`src/rtl/mem_arbiter_if.sv`:
```
// Bundled handshakes around mem_arbiter: two requester ports, the shared memory
// request channel and the memory response channel.
interface mem_arbiter_if #(
    parameter int p_opaq_bits = 8
);
    logic                   req0_val;
    logic                   req0_rdy;
    logic                   req0_op;
    logic [p_opaq_bits-1:0] req0_opaque;
    logic [31:0]            req0_addr;
    logic [31:0]            req0_data;

    logic                   req1_val;
    logic                   req1_rdy;
    logic                   req1_op;
    logic [p_opaq_bits-1:0] req1_opaque;
    logic [31:0]            req1_addr;
    logic [31:0]            req1_data;

    logic                   mem_req_val;
    logic                   mem_req_rdy;
    logic                   mem_req_op;
    logic [p_opaq_bits:0]   mem_req_opaque;
    logic [31:0]            mem_req_addr;
    logic [31:0]            mem_req_data;

    logic                   mem_resp_val;
    logic                   mem_resp_rdy;
    logic [p_opaq_bits:0]   mem_resp_opaque;
    logic [31:0]            mem_resp_data;

    logic                   resp0_val;
    logic                   resp0_rdy;
    logic [p_opaq_bits-1:0] resp0_opaque;
    logic [31:0]            resp0_data;

    logic                   resp1_val;
    logic                   resp1_rdy;
    logic [p_opaq_bits-1:0] resp1_opaque;
    logic [31:0]            resp1_data;

    // Arbiter-side view.
    modport slave (
        input  req0_val, req0_op, req0_opaque, req0_addr, req0_data,
        input  req1_val, req1_op, req1_opaque, req1_addr, req1_data,
        input  mem_req_rdy, mem_resp_val, mem_resp_opaque, mem_resp_data,
        input  resp0_rdy, resp1_rdy,
        output req0_rdy, req1_rdy,
        output mem_req_val, mem_req_op, mem_req_opaque, mem_req_addr, mem_req_data,
        output mem_resp_rdy,
        output resp0_val, resp0_opaque, resp0_data,
        output resp1_val, resp1_opaque, resp1_data
    );

    // Environment-side view (requesters plus memory).
    modport master (
        output req0_val, req0_op, req0_opaque, req0_addr, req0_data,
        output req1_val, req1_op, req1_opaque, req1_addr, req1_data,
        output mem_req_rdy, mem_resp_val, mem_resp_opaque, mem_resp_data,
        output resp0_rdy, resp1_rdy,
        input  req0_rdy, req1_rdy,
        input  mem_req_val, mem_req_op, mem_req_opaque, mem_req_addr, mem_req_data,
        input  mem_resp_rdy,
        input  resp0_val, resp0_opaque, resp0_data,
        input  resp1_val, resp1_opaque, resp1_data
    );
endinterface

```
`src/rtl/mem_arbiter.sv`:
```
// Two-requester round-robin arbiter onto one memory port, with a per-requester
// outstanding-request limit and zero-latency response routing by tag MSB.
module mem_arbiter #(
    parameter int p_opaq_bits       = 8,
    parameter int p_max_outstanding = 4
) (
    input  logic         clk,
    input  logic         rst,
    mem_arbiter_if.slave bus
);
    localparam int                 c_cnt_w     = $clog2(p_max_outstanding + 1);
    localparam logic [c_cnt_w-1:0] c_cnt_max   = c_cnt_w'(p_max_outstanding);
    localparam logic [c_cnt_w-1:0] c_cnt_one   = c_cnt_w'(1);
    localparam logic [c_cnt_w-1:0] c_cnt_zero  = c_cnt_w'(0);
    localparam logic [0:0]         c_st_idle   = 1'b0;
    localparam logic [0:0]         c_st_locked = 1'b1;

    logic [0:0]         state_r;
    logic               lock_id_r;
    logic               prio_r;
    logic [c_cnt_w-1:0] cnt0_r;
    logic [c_cnt_w-1:0] cnt1_r;

    logic elig0_s, elig1_s;
    logic grant_val_s, grant_id_s;
    logic req_fire_s, resp_fire_s, resp_id_s;

    // Both fires in the same cycle cancel; a lone response never drives a counter below zero.
    function automatic logic [c_cnt_w-1:0] cnt_next(input logic [c_cnt_w-1:0] cnt,
                                                    input logic inc, input logic dec);
        case ({inc, dec})
            2'b10:   cnt_next = (cnt == c_cnt_max)  ? cnt : cnt + c_cnt_one;
            2'b01:   cnt_next = (cnt == c_cnt_zero) ? cnt : cnt - c_cnt_one;
            default: cnt_next = cnt;
        endcase
    endfunction

    assign elig0_s     = bus.req0_val && (cnt0_r < c_cnt_max);
    assign elig1_s     = bus.req1_val && (cnt1_r < c_cnt_max);
    assign req_fire_s  = grant_val_s && bus.mem_req_rdy;
    assign resp_id_s   = bus.mem_resp_opaque[p_opaq_bits];
    assign resp_fire_s = bus.mem_resp_val && bus.mem_resp_rdy;

    // Grant selection: an offered-but-unaccepted grant is held, otherwise eligibility and priority.
    always_comb begin
        grant_val_s = 1'b0;
        grant_id_s  = 1'b0;
        if (rst) begin
            grant_val_s = 1'b0;
            grant_id_s  = 1'b0;
        end else if (state_r == c_st_locked) begin
            grant_val_s = 1'b1;
            grant_id_s  = lock_id_r;
        end else if (elig0_s && elig1_s) begin
            grant_val_s = 1'b1;
            grant_id_s  = prio_r;
        end else if (elig0_s) begin
            grant_val_s = 1'b1;
            grant_id_s  = 1'b0;
        end else if (elig1_s) begin
            grant_val_s = 1'b1;
            grant_id_s  = 1'b1;
        end else begin
            grant_val_s = 1'b0;
            grant_id_s  = 1'b0;
        end
    end

    // Forward the granted requester's fields and ready.
    always_comb begin
        bus.mem_req_val = grant_val_s;
        bus.req0_rdy    = grant_val_s && !grant_id_s && bus.mem_req_rdy;
        bus.req1_rdy    = grant_val_s &&  grant_id_s && bus.mem_req_rdy;
        bus.mem_req_op     = bus.req0_op;
        bus.mem_req_addr   = bus.req0_addr;
        bus.mem_req_data   = bus.req0_data;
        bus.mem_req_opaque = {1'b0, bus.req0_opaque};
        if (grant_id_s) begin
            bus.mem_req_op     = bus.req1_op;
            bus.mem_req_addr   = bus.req1_addr;
            bus.mem_req_data   = bus.req1_data;
            bus.mem_req_opaque = {1'b1, bus.req1_opaque};
        end else begin
            bus.mem_req_op     = bus.req0_op;
            bus.mem_req_addr   = bus.req0_addr;
            bus.mem_req_data   = bus.req0_data;
            bus.mem_req_opaque = {1'b0, bus.req0_opaque};
        end
    end

    // Route responses by tag MSB; the ready seen by memory follows the addressed requester.
    always_comb begin
        bus.resp0_val    = !rst && bus.mem_resp_val && !resp_id_s;
        bus.resp1_val    = !rst && bus.mem_resp_val &&  resp_id_s;
        bus.resp0_opaque = bus.mem_resp_opaque[p_opaq_bits-1:0];
        bus.resp1_opaque = bus.mem_resp_opaque[p_opaq_bits-1:0];
        bus.resp0_data   = bus.mem_resp_data;
        bus.resp1_data   = bus.mem_resp_data;
        if (rst) begin
            bus.mem_resp_rdy = 1'b0;
        end else if (resp_id_s) begin
            bus.mem_resp_rdy = bus.resp1_rdy;
        end else begin
            bus.mem_resp_rdy = bus.resp0_rdy;
        end
    end

    // Lock/priority state and outstanding counters.
    always_ff @(posedge clk) begin
        if (rst) begin
            state_r   <= c_st_idle;
            lock_id_r <= 1'b0;
            prio_r    <= 1'b0;
            cnt0_r    <= c_cnt_zero;
            cnt1_r    <= c_cnt_zero;
        end else begin
            if (req_fire_s) begin
                state_r <= c_st_idle;
                prio_r  <= ~grant_id_s;
            end else if (grant_val_s) begin
                state_r   <= c_st_locked;
                lock_id_r <= grant_id_s;
            end else begin
                state_r <= c_st_idle;
            end
            cnt0_r <= cnt_next(cnt0_r, req_fire_s && !grant_id_s, resp_fire_s && !resp_id_s);
            cnt1_r <= cnt_next(cnt1_r, req_fire_s &&  grant_id_s, resp_fire_s &&  resp_id_s);
        end
    end
endmodule

```
`src/flat_wrapper.sv`:
```
// flat-port wrapper written by rule: the top's interface ports become plain ports
module mem_arbiter_flat 
#(
    parameter int p_opaq_bits       = 8,
    parameter int p_max_outstanding = 4
)
  (clk, rst, bus_req0_val, bus_req0_op, bus_req0_opaque, bus_req0_addr, bus_req0_data, bus_req1_val, bus_req1_op, bus_req1_opaque, bus_req1_addr, bus_req1_data, bus_mem_req_rdy, bus_mem_resp_val, bus_mem_resp_opaque, bus_mem_resp_data, bus_resp0_rdy, bus_resp1_rdy, bus_req0_rdy, bus_req1_rdy, bus_mem_req_val, bus_mem_req_op, bus_mem_req_opaque, bus_mem_req_addr, bus_mem_req_data, bus_mem_resp_rdy, bus_resp0_val, bus_resp0_opaque, bus_resp0_data, bus_resp1_val, bus_resp1_opaque, bus_resp1_data);
  mem_arbiter_if #(.p_opaq_bits(p_opaq_bits)) bus_i ();
  input  logic clk;
  input  logic rst;
  input wire logic [$bits(bus_i.req0_val)-1:0] bus_req0_val;
  input wire logic [$bits(bus_i.req0_op)-1:0] bus_req0_op;
  input wire logic [$bits(bus_i.req0_opaque)-1:0] bus_req0_opaque;
  input wire logic [$bits(bus_i.req0_addr)-1:0] bus_req0_addr;
  input wire logic [$bits(bus_i.req0_data)-1:0] bus_req0_data;
  input wire logic [$bits(bus_i.req1_val)-1:0] bus_req1_val;
  input wire logic [$bits(bus_i.req1_op)-1:0] bus_req1_op;
  input wire logic [$bits(bus_i.req1_opaque)-1:0] bus_req1_opaque;
  input wire logic [$bits(bus_i.req1_addr)-1:0] bus_req1_addr;
  input wire logic [$bits(bus_i.req1_data)-1:0] bus_req1_data;
  input wire logic [$bits(bus_i.mem_req_rdy)-1:0] bus_mem_req_rdy;
  input wire logic [$bits(bus_i.mem_resp_val)-1:0] bus_mem_resp_val;
  input wire logic [$bits(bus_i.mem_resp_opaque)-1:0] bus_mem_resp_opaque;
  input wire logic [$bits(bus_i.mem_resp_data)-1:0] bus_mem_resp_data;
  input wire logic [$bits(bus_i.resp0_rdy)-1:0] bus_resp0_rdy;
  input wire logic [$bits(bus_i.resp1_rdy)-1:0] bus_resp1_rdy;
  output wire logic [$bits(bus_i.req0_rdy)-1:0] bus_req0_rdy;
  output wire logic [$bits(bus_i.req1_rdy)-1:0] bus_req1_rdy;
  output wire logic [$bits(bus_i.mem_req_val)-1:0] bus_mem_req_val;
  output wire logic [$bits(bus_i.mem_req_op)-1:0] bus_mem_req_op;
  output wire logic [$bits(bus_i.mem_req_opaque)-1:0] bus_mem_req_opaque;
  output wire logic [$bits(bus_i.mem_req_addr)-1:0] bus_mem_req_addr;
  output wire logic [$bits(bus_i.mem_req_data)-1:0] bus_mem_req_data;
  output wire logic [$bits(bus_i.mem_resp_rdy)-1:0] bus_mem_resp_rdy;
  output wire logic [$bits(bus_i.resp0_val)-1:0] bus_resp0_val;
  output wire logic [$bits(bus_i.resp0_opaque)-1:0] bus_resp0_opaque;
  output wire logic [$bits(bus_i.resp0_data)-1:0] bus_resp0_data;
  output wire logic [$bits(bus_i.resp1_val)-1:0] bus_resp1_val;
  output wire logic [$bits(bus_i.resp1_opaque)-1:0] bus_resp1_opaque;
  output wire logic [$bits(bus_i.resp1_data)-1:0] bus_resp1_data;
  assign bus_i.req0_val = bus_req0_val;
  assign bus_i.req0_op = bus_req0_op;
  assign bus_i.req0_opaque = bus_req0_opaque;
  assign bus_i.req0_addr = bus_req0_addr;
  assign bus_i.req0_data = bus_req0_data;
  assign bus_i.req1_val = bus_req1_val;
  assign bus_i.req1_op = bus_req1_op;
  assign bus_i.req1_opaque = bus_req1_opaque;
  assign bus_i.req1_addr = bus_req1_addr;
  assign bus_i.req1_data = bus_req1_data;
  assign bus_i.mem_req_rdy = bus_mem_req_rdy;
  assign bus_i.mem_resp_val = bus_mem_resp_val;
  assign bus_i.mem_resp_opaque = bus_mem_resp_opaque;
  assign bus_i.mem_resp_data = bus_mem_resp_data;
  assign bus_i.resp0_rdy = bus_resp0_rdy;
  assign bus_i.resp1_rdy = bus_resp1_rdy;
  assign bus_req0_rdy = bus_i.req0_rdy;
  assign bus_req1_rdy = bus_i.req1_rdy;
  assign bus_mem_req_val = bus_i.mem_req_val;
  assign bus_mem_req_op = bus_i.mem_req_op;
  assign bus_mem_req_opaque = bus_i.mem_req_opaque;
  assign bus_mem_req_addr = bus_i.mem_req_addr;
  assign bus_mem_req_data = bus_i.mem_req_data;
  assign bus_mem_resp_rdy = bus_i.mem_resp_rdy;
  assign bus_resp0_val = bus_i.resp0_val;
  assign bus_resp0_opaque = bus_i.resp0_opaque;
  assign bus_resp0_data = bus_i.resp0_data;
  assign bus_resp1_val = bus_i.resp1_val;
  assign bus_resp1_opaque = bus_i.resp1_opaque;
  assign bus_resp1_data = bus_i.resp1_data;
  mem_arbiter #(.p_opaq_bits(p_opaq_bits), .p_max_outstanding(p_max_outstanding)) u_core (.clk(clk), .rst(rst), .bus(bus_i));
endmodule
```
`config.mk`:
```
export PLATFORM = ihp-sg13g2
export DESIGN_NAME = mem_arbiter_flat
export DESIGN_NICKNAME = d
export VERILOG_FILES = /design/src/rtl/mem_arbiter_if.sv /design/src/rtl/mem_arbiter.sv /design/src/flat_wrapper.sv
export SDC_FILE = /design/constraint.sdc
export NUM_CORES = 1
export LEC_CHECK = 0
export BUFFER_PORTS_ARGS = -buffer_cell sg13g2_buf_2
export CAP_MARGIN = 15
export CORE_UTILIZATION = 31
export DETAILED_ROUTE_END_ITERATION = 7
export PLACE_DENSITY = 0.89
export SYNTH_ARGS = -nofsm -noshare
export SYNTH_HDL_FRONTEND = slang
export SYNTH_SLANG_ARGS = --single-unit
```
`constraint.sdc`:
```
create_clock -name clk -period 1.7 [get_ports clk]
set_clock_uncertainty 0.2 [all_clocks]
set_input_delay 0.17 -clock clk [delete_from_list [all_inputs] [get_ports clk]]
set_output_delay 0.17 -clock clk [all_outputs]
set_load 0.02 [all_outputs]
```
==> reports/results.txt, run 1 <==
Internal = 0.650 mW
WL final = 13,400 um
1st-iter DRT viols = 118
PortBufs = 234
Root Driver = buf_4
post-layout min period = 1620 ps
Fmax = 616 MHz
Yosys top cell area share = 0.429
count of cell types in the netlist = 31
vias per inst = 5.38
share of cells above drive strength 1 = 0.618
initial antenna violation count = 0
Pleak = 354 nW
Synth Register Bits = 9
R2R depth = 7
R2R Setup Slk = 210 ps
pin count of the biggest net entering global routing = 9
worst slew pin tran = 240 ps
Final Hold Vio Count = 0
Final HPWL DP = 12,200 um
Pwr Density = 190 mW/mm^2
cell area after synthesis = 0.00322 mm^2
worst path required time = 1330 ps
worst hold path depth = 3
max-cap violations = 0
Setup crit start kind = register
Design Power = 0.943 mW
H-tree depth = 1
maximum vdd drop = 1.92 mV
ys flop type = dfrbpq_1
R2R Path End = u_core.cnt0_r[2]$_SDFFE_PP0P_
Core ar. = 0.00995 mm^2
first-pass GRT wire length = 19,200 um
WL/cell = 32.1 um
normalized max-slew margin = 0.904
period utilisation layout = 0.955
commonest non-fill, non-tap cells in the layout = 237 x buf_2, 76 x mux2_1, 11 x buf_1, 9 x tiehi, 7 x inv_1
gr ovfl total = 0
worst hold path type = in -> reg
Clk pwr share = 0.129
synth warn = 1
Top-Level Pins = 355
max-slew violations = 0
Nets = 615
CTS Buf Count = 3
DR pass1 iterations = 4
register area share after synthesis = 0.137
n_diodes = 0
CP Class = reg -> out
P_sw = 0.292 mW
DP Area = 0.00485 mm^2
die width = 137 um
DR DRC count = 0
most common cell after layout, fill and taps aside = buf_2
Crit. End Element = output port
clk slew on worst S/H paths = 40 ps
well-tap cell count = 0
CP max FO = 8
Die Area = 0.0187 mm^2
status = finished clean
Net Sw Frac = 0.310
Comb power frac = 0.546
Arr. time, crit path = 1250 ps
Clock Path Buffers = 2
RePlAce Congestion = 0.623
vias after detailed routing = 2,256
Flop pwr share = 0.325
Final Setup Violations = 0
Tot GR Track Use = 0.0920
Mapped Avg Cell Area = 13.2 um^2
largest area contributor in the synthesized netlist = mux2_1
Initial Util = 0.323
ranking of synthesized cells by area = mux2_1 43%, buf_1 18%, dfrbpq_1 14%
RR Startpoint = u_core.state_r$_SDFF_PP0_
Die Y = 137 um
Crit. Startpoint = u_core.cnt1_r[2]$_SDFFE_PP0P_
# rows = 26
Area Overhead vs Synth = 54.4%
TritonCTS Sinks = 9
RSZ-0062 raised after global routing = false
pins over their fanout limit = 0
Finished Cell Area = 0.00497 mm^2
Clk Latency, worst-skew pair = 170 ps
Final ANT Viol Nets = 0
Cells after Synth = 244
number of global-route vias before repair = 2,306
setup TNS = 0 ps
crit path to = bus_mem_req_addr[7]
TritonCTS clock tree = built
-- power by group through the flow --
stage,Combinational [mW],Clock (mW),Sequential (mW)
floorplan,0.354,0,0.307
global placement,0.497,0,0.309
detailed placement,0.508,0,0.309
CTS,0.513,0.125,0.305
global route,0.549,0.137,0.307
finish,0.515,0.121,0.306
-- registers in the layout, summed over array words and instances, names as in the netlist --
register and cells:
u_core.cnt0_r 3, u_core.cnt1_r 3, u_core.lock_id_r 1, u_core.prio_r 1, u_core.state_r 1
-- what timing repair did --
action | in CTS | in global routing
setup buffers | 1 | 2
cloned | 0 | 0
resized for setup | 2 | 8
endpoints found under the setup margin | 62 | 59
hold buffers | 1 | 0
pin swaps | 0 | 1
hold endpoints to repair | 1 | 0
-- cell usage after synthesis, drive strengths merged, types with 3 or more instances --
cell type,n
buf,92
and2,3
inv,7
nand3b,3
o21ai,4
a21oi,6
dfrbpq,9
a221oi,3
nand3,4
nor3,5
nor2,4
mux2,77
nand2,5
xnor2,3
nor2b,7
-- how the worst min path moves through the flow --
stage | slack (ps) | to | startpoint
floorplan | 40 | u_core.state_r$_SDFF_PP0_ | bus_mem_req_rdy
global placement | 90 | u_core.prio_r$_SDFFE_PP0P_ | u_core.prio_r$_SDFFE_PP0P_
detailed placement | 80 | u_core.prio_r$_SDFFE_PP0P_ | u_core.prio_r$_SDFFE_PP0P_
CTS | 30 | u_core.cnt0_r[2]$_SDFFE_PP0P_ | rst
global route | 50 | u_core.cnt0_r[2]$_SDFFE_PP0P_ | rst
finish | 40 | u_core.cnt0_r[2]$_SDFFE_PP0P_ | rst
-- critical path: stages, from the launching register on --
cell      delay [ps]
dfrbpq_2         220
nor2b_2           60
mux2_2           120
and2_2           160
buf_8            110
buf_4            110
mux2_1           190
buf_2            110
-- through the flow --
stage	std cells	utilization	hold slack [ps]	worst slack [ps]
CTS	417	0.495	34.6	6.13
floorplan	252	-	42.7	298
finish	419	0.499	42.6	76.8
global route	419	0.499	47.3	0.485
global placement	411	0.487	85.1	120
detailed placement	411	0.487	84.3	75.0
-- per-layer routing --
layer | global-route usage | up-vias | wire length [um]
Metal1 | - | 1105 | -
Metal2 | 0.253 | 1052 | 7760
Metal3 | 0.120 | 99 | 5120
Metal4 | 0.0140 | 0 | 554
Metal5 | 0 | - | 0
-- logic make-up (layout without fill, tap and decap cells) --
group	after synthesis	in the layout	share of synthesized area
xor+xnor	3	3	0.0135
compound gates	14	14	0.0474
buf+inv	99	266	0.237
mux	77	77	0.435
simple gates	41	41	0.127
flops	9	9	0.137
other cells	1	9	0.00226
-- final cells by class --
cell class / count / area [um^2]
fillers: 580 / 4990
repair buffers: 255 / 2360
multi-input cells: 135 / 2010
flip-flops and latches: 9 / 446
tie cells: 9 / 65.3
clock buffers: 3 / 43.5
inverters: 7 / 39.9
clock inverters: 1 / 5.44
No activity file was read; power rests on OpenSTA's default activity.
==> run 2: changes to the inputs <==
PLACE_DENSITY = 0.84   (was 0.89)
==> run 2 against run 1 <==
  * Via count decreased by 1.9%
  * Setup slack improved by 23 ps
  * Sequential power hardly changed
  * Clock power hardly changed
  * Non-clock buffer count fell by 1
  * Register-to-register slack worse by 60 ps
  * First-iteration DRC count is 30% lower
==> reports/results.txt, run 2 (synthesis gave the netlist of run 1 again) <==
die width = 137 um (unchanged)
share of cells above drive strength 1 = 0.627 (+0.00866)
WL/cell = 31.8 um (-0.86%)
DP Worst Slack = 86.8 ps (+11.8 ps)
cell mode on critical path = buf_2
worst hold endpoint = u_core.cnt0_r[2]$_SDFFE_PP0P_
R2R depth = 8 (+1)
RSZ-0062 raised after global routing = false
pins over their fanout limit = 0 (unchanged)
RR Startpoint = u_core.state_r$_SDFF_PP0_
Clk Latency, worst-skew pair = 170 ps (about the same)
Crit-path slowest cell = dfrbpq_2
Crit. End Element = output port
setup TNS = 0 ps (unchanged)
Nets = 614 (-0.16%)
H-tree depth = 1 (unchanged)
pin count of the biggest net entering global routing = 9 (unchanged)
gr ovfl total = 0 (unchanged)
DR pass1 iterations = 4 (unchanged)
commonest non-fill, non-tap cells in the layout = 240 x buf_2, 76 x mux2_1, 9 x tiehi, 7 x inv_1
clk slew on worst S/H paths = 40 ps (about the same)
vias after detailed routing = 2,213 (-1.9%)
CP cell instances = nor2b_2 > mux2_2 > and2_2 > buf_8 > buf_2 > mux2_1 > buf_2
TritonCTS clock tree = built
worst hold path depth = 3 (unchanged)
R2R Setup Slk = 150 ps (-60 ps)
Final Hold Vio Count = 0 (unchanged)
Fillers = 593 (+2.2%)
maximum vdd drop = 3.31 mV (+72%)
worst path bufs/invs = 3 (unchanged)
max-slew violations = 0 (unchanged)
well-tap cell count = 0 (unchanged)
top flop regs = u_core.cnt0_r x3, u_core.cnt1_r x3
CP max FO = 8 (unchanged)
Area Overhead vs Synth = 55.8%
Final Setup Violations = 0 (unchanged)
n_diodes = 0 (unchanged)
status = finished clean
first-pass GRT wire length = 18,800 um (-2.1%)
R2R Path End = u_core.cnt0_r[2]$_SDFFE_PP0P_
WL final = 13,300 um (-1.1%)
period utilisation layout = 0.941 (-0.0138)
DR DRC count = 0 (unchanged)
worst slew pin tran = 171 ps (-68.1 ps)
Die Y = 137 um (unchanged)
Finished Core Util = 0.503 (+0.00437)
Hold Slack = 65.1 ps (+22.6 ps)
initial antenna violation count = 0 (unchanged)
Fmax = 625 MHz (+1.5%)
PortBufs = 234 (unchanged)
1st-iter DRT viols = 83 (-30%)
largest stage delay on the critical path = 190 ps (-30 ps)
Root Driver = buf_4
max-cap violations = 0 (unchanged)
Die Area = 0.0187 mm^2 (unchanged)
vias per inst = 5.29 (-1.7%)
number of global-route vias before repair = 2,321 (+0.65%)
CTS Buf Count = 3 (unchanged)
post-layout min period = 1600 ps (-23.4 ps)
# rows = 26 (unchanged)
worst hold path type = in -> reg
RePlAce Congestion = 0.629 (+1.0%)
Top-Level Pins = 355 (unchanged)
worst path required time = 1330 ps (about the same)
Pleak = 349 nW (-1.5%)
Final ANT Viol Nets = 0 (unchanged)
Arr. time, crit path = 1230 ps (-20 ps)
TritonCTS Sinks = 9 (unchanged)
most common cell after layout, fill and taps aside = buf_2
Core ar. = 0.00995 mm^2 (unchanged)
Tot GR Track Use = 0.0902 (-0.00180)
post-route insts no fill = 418 (-0.24%)
placed cells = 408 (-0.73%)
normalized max-slew margin = 0.932 (+0.0272)
setup ws final = 100 ps (+23.4 ps)
Pwr Density = 188 mW/mm^2 (-0.95%)
Clock Path Buffers = 2 (unchanged)
hold wc startpoint = rst
Setup crit start kind = register
CP Class = reg -> out
Final HPWL DP = 12,100 um (-0.30%)
CP delay by family, top = buffers and inverters
Initial Util = 0.323 (unchanged)
## run 2: cell types whose count changed in the layout (fill, tap and decap cells not counted), sizes merged
cell	previous run	this run
buf	257	254
dlygate4sd3	1	3
## run 2: cell type report
type                            count  area [um^2]  area share
Clock inverter                      1         5.44     0.00109
Timing Repair Buffer              254         2400       0.480
Inverter                            7         39.9     0.00797
Clock buffer                        3         43.5     0.00869
Tie cell                            9         65.3      0.0130
Multi-Input combinational cell    135         2010       0.400
Sequential cell                     9          446      0.0891
## run 2: tightest hold or removal path: stages
cell and delay, ps:
buf_2 100, a221oi_1 60, nor2b_1 70
## run 2: metal layers
| layer | vias up | routed length (um) | GRT usage | share of wire |
|---|---|---|---|---|
| Metal1 | 1104 | - | - | - |
| Metal2 | 1025 | 7180 | 0.230 | 0.54 |
| Metal3 | 84 | 5630 | 0.134 | 0.42 |
| Metal4 | 0 | 486 | 0.0111 | 0.037 |
| Metal5 | - | 0 | 0 | 0 |
## run 2: power breakdown
part	internal, mW	switching, mW
Combinational	0.289	0.228
Clock	0.0665	0.0508
Sequential	0.300	0.00686
Total	0.656	0.286
## run 2: metrics by stage
step	instance area [um^2]	power (mW)
after floorplan	3270	0.661
after global placement	4860	0.809
after detailed placement	4860	0.820
after CTS	4970	0.943
after global routing	5010	0.990
final	5010	0.942
## run 2: how the worst max path moves through the flow
stage                                       start                       endpoint  slack, ps  cells after the start
floorplan           u_core.cnt1_r[2]$_SDFFE_PP0P_            bus_mem_req_addr[0]        300                      7
global placement                     bus_req1_val            bus_mem_req_addr[7]        110                      9
detailed placement                   bus_req1_val           bus_mem_req_addr[18]         90                      8
CTS                     u_core.state_r$_SDFF_PP0_            bus_mem_req_addr[7]         20                      8
global route            u_core.state_r$_SDFF_PP0_  u_core.cnt0_r[2]$_SDFFE_PP0P_         20                      8
finish              u_core.cnt1_r[2]$_SDFFE_PP0P_            bus_mem_req_addr[6]        100                      7
## run 2: repair_timing
action	CTS	global route
resized for setup	3	6
setup endpoints to repair	43	25
hold endpoints to repair	2	0
hold buffers	3	0
setup buffers	1	2
